[config.mk]
export PLATFORM = ihp-sg13g2
export DESIGN_NAME = fifo_burst_reader
export DESIGN_NICKNAME = d
export VERILOG_FILES = /design/src/rtl/fifo_burst_reader.sv
export SDC_FILE = /design/constraint.sdc
export NUM_CORES = 1
export LEC_CHECK = 0
export ABC_AREA = 0
export BUFFER_PORTS_ARGS = -buffer_cell sg13g2_buf_1
export CORE_MARGIN = 25
export CORE_UTILIZATION = 55
export DETAILED_ROUTE_END_ITERATION = 8
export HOLD_SLACK_MARGIN = 0.05
export PLACE_DENSITY = 0.84
export SETUP_SLACK_MARGIN = 0.3
export SYNTH_ARGS = -nofsm -noshare
export SYNTH_HDL_FRONTEND = slang
export SYNTH_SLANG_ARGS = --single-unit
[constraint.sdc]
create_clock -name rclk -period 1.5 [get_ports rclk]
set_input_delay 0.3 -clock rclk [delete_from_list [all_inputs] [get_ports rclk]]
set_output_delay 0.3 -clock rclk [all_outputs]
set_load 0.02 [all_outputs]
[src/rtl/fifo_burst_reader.sv]
// Drains a FIFO into bursts of up to MAX_BURST words.
// Each burst goes out as a count header followed by its data words.
module fifo_burst_reader #(
    parameter int WIDTH     = 8,
    parameter int MAX_BURST = 16,
    parameter int TIMEOUT   = 64
) (
    input  logic             rclk,
    input  logic             rrst,
    input  logic [WIDTH-1:0] fifo_dout,
    input  logic             fifo_empty,
    output logic             fifo_rget,
    input  logic             flush,
    output logic [WIDTH-1:0] m_data,
    output logic             m_valid,
    input  logic             m_ready,
    output logic             m_first,
    output logic             m_last,
    output logic             busy
);

    localparam int CW = $clog2(MAX_BURST + 1);
    localparam int IW = $clog2(MAX_BURST);
    localparam int TW = $clog2(TIMEOUT + 1);

    typedef enum logic [1:0] {
        S_IDLE,
        S_COLLECT,
        S_HEADER,
        S_SEND
    } state_t;

    state_t           r_state;
    logic [CW-1:0]    r_cnt;
    logic [IW-1:0]    r_idx;
    logic [TW-1:0]    r_tmr;
    logic [WIDTH-1:0] r_buf [MAX_BURST];

    logic             w_take;
    logic             w_xfer;
    logic             w_last;
    logic [CW-1:0]    w_cnt_nxt;

    assign w_take = (r_state == S_IDLE || r_state == S_COLLECT)
                  && !fifo_empty
                  && (r_cnt < CW'(MAX_BURST));
    assign w_cnt_nxt = r_cnt + CW'(1);
    assign w_last = (r_state == S_SEND)
                  && (CW'(r_idx) == r_cnt - CW'(1));
    assign w_xfer = m_valid && m_ready;

    assign fifo_rget = w_take;
    assign m_valid   = (r_state == S_HEADER) || (r_state == S_SEND);
    assign m_first   = (r_state == S_HEADER);
    assign m_last    = w_last;
    assign busy      = (r_state != S_IDLE);
    assign m_data    = (r_state == S_HEADER) ? WIDTH'(r_cnt)
                                             : r_buf[r_idx];

    always_ff @(posedge rclk) begin
        if (w_take) begin
            r_buf[r_cnt[IW-1:0]] <= fifo_dout;
        end
    end

    always_ff @(posedge rclk) begin
        if (rrst) begin
            r_state <= S_IDLE;
            r_cnt   <= '0;
            r_idx   <= '0;
            r_tmr   <= '0;
        end else begin
            unique case (r_state)
                S_IDLE: begin
                    if (w_take) begin
                        r_cnt   <= CW'(1);
                        r_tmr   <= '0;
                        r_state <= S_COLLECT;
                    end
                end
                S_COLLECT: begin
                    // A word taken alongside flush still joins this burst
                    if (w_take) begin
                        r_cnt <= w_cnt_nxt;
                        r_tmr <= '0;
                        if (w_cnt_nxt == CW'(MAX_BURST) || flush) begin
                            r_state <= S_HEADER;
                        end
                    end else begin
                        r_tmr <= r_tmr + TW'(1);
                        if (r_tmr == TW'(TIMEOUT - 1) || flush) begin
                            r_state <= S_HEADER;
                        end
                    end
                end
                S_HEADER: begin
                    if (w_xfer) begin
                        r_idx   <= '0;
                        r_state <= S_SEND;
                    end
                end
                S_SEND: begin
                    if (w_xfer) begin
                        if (w_last) begin
                            r_cnt   <= '0;
                            r_idx   <= '0;
                            r_tmr   <= '0;
                            r_state <= S_IDLE;
                        end else begin
                            r_idx <= r_idx + IW'(1);
                        end
                    end
                end
            endcase
        end
    end

endmodule

# After elaboration in Yosys (flattened, before gate mapping)
# Memory sizes are Yosys's and may differ from the RTL's. A register that Yosys moved wholly into a read port is not among the register bits.
# Index checks and enable logic that the tools add are counted.
classes:
  n_addsub: 4
  n_mul: 0
  div: 0
  order_cmp: 1
  n_eq_ne: 13
  shifts: 0
  mux: 27
  bitwise: 0
  n_reduce_logical: 17
op_table:
  columns: ["op", "n"]
  rows:
  - ["2-to-1 mux 7 bit", 4]
  - ["one-hot mux 7 bit (3 select lines)", 1]
  - ["2-to-1 mux 4 bit", 5]
  - ["2-to-1 mux 5 bit", 4]
  - ["one-hot mux 5 bit (3 select lines)", 1]
  - ["2-to-1 mux 2 bit", 7]
  - ["2-to-1 mux 8 bit", 1]
  - ["inequality test 2 bit, second input constant", 4]
  - ["one-hot mux 2 bit (4 select lines)", 1]
  - ["one-hot mux 4 bit (2 select lines)", 1]
  - ["adder 7 x 1 -> 7 bit, second input constant", 1]
  - ["equality test 7 x 6 -> 1 bit, second input constant", 1]
  - ["inequality test 3 x 2 -> 1 bit, second input constant", 2]
  - ["AND reduction 6 bit", 1]
  - ["adder 5 x 1 -> 5 bit, second input constant", 1]
  - ["equality test 4 x 5 -> 1 bit", 1]
  - ["equality test 5 bit, second input constant", 1]
  - ["less-than comparator 5 bit, second input constant", 1]
  - ["AND reduction 5 bit", 1]
  - ["subtractor 5 x 1 -> 5 bit, second input constant", 1]
  - ["adder 4 x 1 -> 4 bit, second input constant", 1]
  - ["equality test 2 bit, second input constant", 2]
  - ["logical AND 1 bit", 4]
  - ["logical OR 1 bit", 4]
  - ["other kinds (9)", 11]
word_totals:
  ff_bits: 18
  latch_bits: 0
  ramBits: 128
  mem_bits_ro: 0
  input_bits: 13
  out_inout_bits: 13
  word_cells: 67
  n_memories: 1
mem_list:
  columns: ["name", "depth", "width", "read_ports", "rd_ports_with_merged_regs", "wr", "line_no", "text"]
  rows:
  - ["r_buf", 16, 8, 1, 1, 1, "37", "logic [WIDTH-1:0] r_buf [MAX_BURST];"]

# Depth between registers and ports, before layout
# Gate-level depths: netlist of run 1.
depth:
  depth_word: 8
  depth_mapped: 9
  mapped_depth_nobuf: 6

# Worst setup path before layout of run 1
# Ideal clock, no wire load.
synth_timing:
  path_kind: "register to output"
  from: "register (tool-made name)"
  to: "output m_data[4]"
  t_arrival_ns: 1.157
  required_time_ns: 1.200
  path_slack_ns: 0.043
  stages_incl_launch_ff: 6
  path_buffers: 2
  path_cell_list: "dfrbpq_1 -> buf_1 -> buf_2 -> mux4_1 -> mux4_1 -> mux2_1"
synth_rtl:
  columns: ["element", "line_no", "text"]
  rows:
  - ["end: declaration", "14", "output logic [WIDTH-1:0] m_data,"]

==> results of run 1 <==
power groups by stage:
stage                     Combinational (mW)  Sequential (mW)  Clock [mW]
final                                   1.08             5.90        4.65
after global routing                    1.14             5.92        4.84
after CTS                              0.907             5.89        4.58
after detailed placement               0.765             5.93           0
after global placement                 0.742             5.91           0
after floorplan                        0.622             5.88           0
sequential cells by signal, summed over array words and instances (netlist names), named ones only:
name     flops
r_state      2
r_idx        4
r_buf      128
r_cnt        5
r_tmr        7
cell usage after synthesis:
master / instances / area (sq um)
a21o_1: 1 / 12.7
mux4_1: 40 / 1520
buf_16: 1 / 45.4
buf_2: 18 / 163
and4_1: 1 / 14.5
nor2b_1: 9 / 81.6
or4_1: 1 / 14.5
mux2_2: 1 / 20.0
dfrbpq_1: 150 / 7350
inv_1: 11 / 59.9
xor2_1: 2 / 29.0
or2_1: 8 / 72.6
nand3_1: 6 / 54.4
nor4_1: 1 / 10.9
o21ai_1: 11 / 99.8
nor2_1: 13 / 94.3
buf_4: 2 / 29.0
nor3_1: 7 / 63.5
nand4_1: 6 / 65.3
nor2_2: 1 / 10.9
nor3_2: 1 / 16.3
and3_1: 1 / 12.7
a221oi_1: 7 / 102
xnor2_1: 5 / 72.6
mux2_1: 132 / 2400
or3_1: 2 / 25.4
nand3b_1: 2 / 25.4
a22oi_1: 1 / 10.8
nand2b_1: 8 / 72.6
nand2_1: 23 / 167
buf_8: 2 / 47.2
and2_1: 12 / 109
tiehi: 1 / 7.26
buf_1: 36 / 261
a21oi_1: 11 / 99.8
repair_timing:
| action | CTS | global route |
|---|---|---|
| resized for setup | 92 | 65 |
| setup endpoints to repair | 155 | 162 |
| pin swaps | 8 | 24 |
| setup buffers | 18 | 19 |
| hold endpoints to repair | 0 | 0 |
final timing paths:
check                    startpoint                      to  slack (ps)  cells after the start
max reg2reg   r_cnt[3]$_SDFFE_PP0P_   r_cnt[1]$_SDFFE_PP0P_         -30                     10
max                        register               m_data[3]        -340                      7
min                    fifo_dout[5]   r_buf[8][5]$_DFFE_PP_         160                      2
min reg2reg  r_buf[11][2]$_DFFE_PP_  r_buf[11][2]$_DFFE_PP_         320                      1
cell type report:
cell class / count / area share
sequential: 150 / 0.421
multi-input combinational: 313 / 0.311
timing repair buffer: 132 / 0.112
clock buffer: 49 / 0.0860
tie: 150 / 0.0622
inverter: 11 / 0.00487
clock inverter: 10 / 0.00311
kinds of logic after synthesis:
kind of cell | after synthesis | synth area share
compound gates | 31 | 0.0245
xor+xnor | 7 | 0.00768
buf+inv | 70 | 0.0458
flops | 150 | 0.555
mux | 173 | 0.298
other cells | 1 | 0.000548
simple gates | 102 | 0.0688
per-layer routing:
layer / global-route usage / wire length, um / up-vias
Metal5: 0 / 2 / -
Metal4: 0.00733 / 2550 / 2
Metal3: 0.122 / 11500 / 302
Metal2: 0.226 / 16900 / 2686
Metal1: - / - / 2496
==> flow_summary.json, run 1 <==
{
  "tap_cells": 0,
  "syn_inst": 534,
  "powerDensity_nw_per_um2": 665,
  "cpMaxStageDelayCell": "mux4_1",
  "crit_buf_inv": 3,
  "cts_max_level": 5,
  "dr.first_iter.drc_count": 473,
  "finalMaxSlewViolations": 0,
  "post_route_cells_drive_above_1_share": 0.223,
  "slew_headroom": 0.894,
  "p_sw_frac": 0.179,
  "hold_violations": 0,
  "ys_seq_elements": 150,
  "io_pins": 26,
  "violations": "fanout limit, setup timing",
  "p_int_mw": 9.55,
  "clk_pin_slew_worst_paths_ps": 30,
  "ys.warnings.count": 1,
  "crit_path_max_incr_delay_ps": 250,
  "crit_family": "multiplexers",
  "drv_cap": 0,
  "drt-total-wl_mm": 30.9,
  "regArea_sq_um": 7360,
  "pwr-share-seq": 0.507,
  "cts_root_buf": "buf_8",
  "p_clk_frac": 0.400,
  "worstSetupPathType": "reg2out",
  "cts_hold_buf": 0,
  "grt_pass1_vias": 5414,
  "antenna_left": 0,
  "drv_fanout": 1,
  "setup_tns_ps": -2500,
  "run_status": "complete, but fails checks",
  "worstPathRequired_ps": 1200,
  "n_fill_cell": 783,
  "fmax_mhz": 542,
  "overflow": 0,
  "p_leak_nw": 547,
  "place_area_sq_um": 14600,
  "gr-usage-all-layers": 0.0859,
  "instances_no_fill": 815,
  "num_rows": 40,
  "dieArea_sq_um": 42100,
  "numClockSinks": 150,
  "pre_cts_slack_ps": -41.7,
  "synth.avg_cell_area_sq_um": 24.8,
  "start_kind": "register",
  "crit_fanout": 7,
  "grt_pass1_wl_mm": 40.9,
  "finish.utilization": 0.749,
  "ir_drop_mv": 14.7,
  "cts_buffer_depth": 3,
  "final.setup_skew_ps": 17.9,
  "switchingPower_mw": 2.08,
  "layout_min_cycle_time_ps": 1840,
  "fin_area_sq_um": 17500,
  "synth_cell_types": 35,
  "area_growth_syn_to_layout_pct": 32.2,
  "die_w_um": 205,
  "antennaDiodeCount": 0,
  "start_util": 0.566,
  "power_mw": 11.6,
  "wl_per_cell_um": 37.9,
  "path_cells": "buf_8 > buf_8 > mux4_1 > mux4_1 > nand2_1 > o21ai_1 > buf_2",
  "worstPathArrival_ps": 1540,
  "drc_errors": 0,
  "rsz0062_at_grt": "yes",
  "io_buffers": 25,
  "end_kind": "primary output",
  "numCtsBuffers": 49,
  "layout_commonest_cell": "tiehi",
  "combPwrFrac": 0.093,
  "tightest_slew_ps": 266,
  "synth_seq_area_share": 0.555,
  "dp_hpwl_mm": 17.0,
  "antenna_found_initial": 0,
  "cts_tree": "built",
  "vias": 5486,
  "viasPerCell": 6.73,
  "core_area_sq_um": 23400,
  "die_h_um": 205,
  "fin_hold_ws_ps": 158,
  "drtPass1Iterations": 4,
  "syn_area_sq_um": 13200,
  "layout_worst_path_cycle_share": 1.23,
  "place.gp.congestion": 0.502,
  "multiInputGateArea_sq_um": 5440,
  "final_cell_mix": "150 x tiehi, 142 x dfrbpq_1, 130 x mux2_1",
  "hp-class": "in2reg",
  "placedCellCount": 719,
  "grt_max_degree": 17,
  "clk_latency_ps": 380,
  "setup_slack_ps": -344,
  "setup_viol": 11,
  "fin_nets": 820
}
Note: power is estimated with default switching activity, not from simulation.
==> run 2: changes to the inputs <==
- CORE_ASPECT_RATIO: not set -> 0.8
- RECOVER_POWER: not set -> 50
==> flow_summary.json, run 2 (synthesized netlist as in run 1, its figures left out) <==
{
  "run_status": "complete, but fails checks",
  "violations": "fanout limit, setup timing",
  "cpMostUsedCell": "buf_8",
  "ir_drop_mv": 7.12,
  "start_kind": "register",
  "antenna_left": 0,
  "finish.utilization": 0.736,
  "r2r_cells": 11,
  "drc_errors": 0,
  "gr-usage-all-layers": 0.0869,
  "setup_tns_ps": -2720,
  "powerDensity_nw_per_um2": 669,
  "core_area_sq_um": 23500,
  "drv_fanout": 1,
  "fmax_mhz": 555,
  "cts_max_level": 5,
  "final.setup_skew_ps": 8.56,
  "numClockSinks": 150,
  "grt_pass1_vias": 5372,
  "die_h_um": 189,
  "grt_max_degree": 17,
  "route.metal3.wl_mm": 11.9,
  "clk_pin_slew_worst_paths_ps": 30,
  "num_rows": 36,
  "drt-total-wl_mm": 29.1,
  "worstPathArrival_ps": 1500,
  "p_leak_nw": 552,
  "wl_per_cell_um": 35.3,
  "n_fill_cell": 852,
  "worstSetupPathType": "reg2out",
  "area_growth_syn_to_layout_pct": 30.7,
  "setup_viol": 22,
  "antenna_found_initial": 0,
  "fin_nets": 830,
  "start_util": 0.563,
  "dp_hpwl_mm": 17.2,
  "rsz0062_at_grt": "yes",
  "io_buffers": 25,
  "setup_slack_ps": -300,
  "crit_path_max_incr_delay_ps": 260,
  "slew_headroom": 0.865,
  "holdPathStages": 2,
  "tightest_slew_ps": 339,
  "grt_pass1_wl_mm": 41.5,
  "hold_violations": 0,
  "hp-class": "in2reg",
  "dr.first_iter.drc_count": 411,
  "cts_root_buf": "buf_8",
  "layout_worst_path_cycle_share": 1.20,
  "worstPathRequired_ps": 1200,
  "overflow": 0,
  "vias": 5338,
  "viasPerCell": 6.47,
  "crit_fanout": 4,
  "fin_hold_ws_ps": 144,
  "metal4_wirelength_mm": 2.05,
  "largest_reg_flops": 128,
  "clk_latency_ps": 370,
  "place.gp.congestion": 0.471,
  "die_w_um": 223,
  "end_kind": "primary output",
  "cpMaxStageDelayCell": "mux4_1",
  "io_pins": 26,
  "layout_commonest_cell": "tiehi",
  "cts_tree": "built",
  "cts_buffer_depth": 3,
  "wl_metal2_mm": 15.1,
  "path_cells": "buf_8 > buf_8 > mux4_1 > mux4_1 > mux2_1 > buf_8",
  "drv_cap": 0,
  "drtPass1Iterations": 4,
  "numCtsBuffers": 49,
  "final_cell_mix": "150 x tiehi, 144 x dfrbpq_1, 130 x mux2_1",
  "dieArea_sq_um": 42200,
  "tap_cells": 0,
  "finalMaxSlewViolations": 0,
  "layout_min_cycle_time_ps": 1800,
  "post_route_cells_drive_above_1_share": 0.195,
  "antennaDiodeCount": 0
}
## run 2: changes by cell type in the layout (fill, tap and decap cells not counted), moves of 4 or more
cell and change:
buf_1 +16, buf_2 +8, buf_8 -12, nand2_1 +4, nand2_2 -4
## run 2: repair_timing
action / CTS / global route
gates resized for setup: 111 / 51
setup endpoints to repair: 160 / 159
setup buffers: 33 / 16
hold buffers: 0 / 0
pin swaps: 26 / 21
## run 2: cell type report
class	count	area, sq um	area share
tie cells	150	1090	0.0629
repair buffers	142	1840	0.106
clock buffers	49	1500	0.0869
clock inverters	10	54.4	0.00314
multi-input cells	313	5390	0.312
flip-flops and latches	150	7360	0.425
inverters	11	70.8	0.00409
## run 2: report_power, final
group | switching [mW] | internal [mW]
combinational | 0.456 | 0.567
sequential | 0.127 | 5.78
clock | 1.47 | 3.18
## run 2: path summary, 6_finish.rpt
path	start	end	slack, ps
worst max register to register	r_cnt[2]$_SDFFE_PP0P_	r_cnt[3]$_SDFFE_PP0P_	-120
worst max-delay path	register	m_data[4]	-300
worst min register to register	r_buf[15][6]$_DFFE_PP_	r_buf[15][6]$_DFFE_PP_	320
worst min-delay path	fifo_dout[6]	r_buf[15][6]$_DFFE_PP_	140
## run 2: stage by stage
step / worst slack, ps / cells / instance area (sq um) / power (mW)
3_3_place_gp: 73.6 / 717 / 14600 / 6.67
4_1_cts: -271 / 809 / 17100 / 11.4
6_report: -300 / 825 / 17300 / 11.6
2_1_floorplan: 238 / 683 / 14500 / 6.50
5_1_grt: -383 / 825 / 17300 / 11.9
3_5_place_dp: 12.4 / 717 / 14600 / 6.70
## run 2: routing by layer
layer | global-route usage | up-vias | share of wire
Metal4 | 0.00679 | 16 | 0.070
Metal3 | 0.133 | 277 | 0.41
Metal1 | - | 2508 | -
Metal2 | 0.218 | 2537 | 0.52
Metal5 | 0 | - | 0.0034
## run 2: critical path: cells and delay by family, from the launching register on
kind                   cells  cell delay [ps]
muxes                      3              660
buffers and inverters      3              280
DFF                        1              190
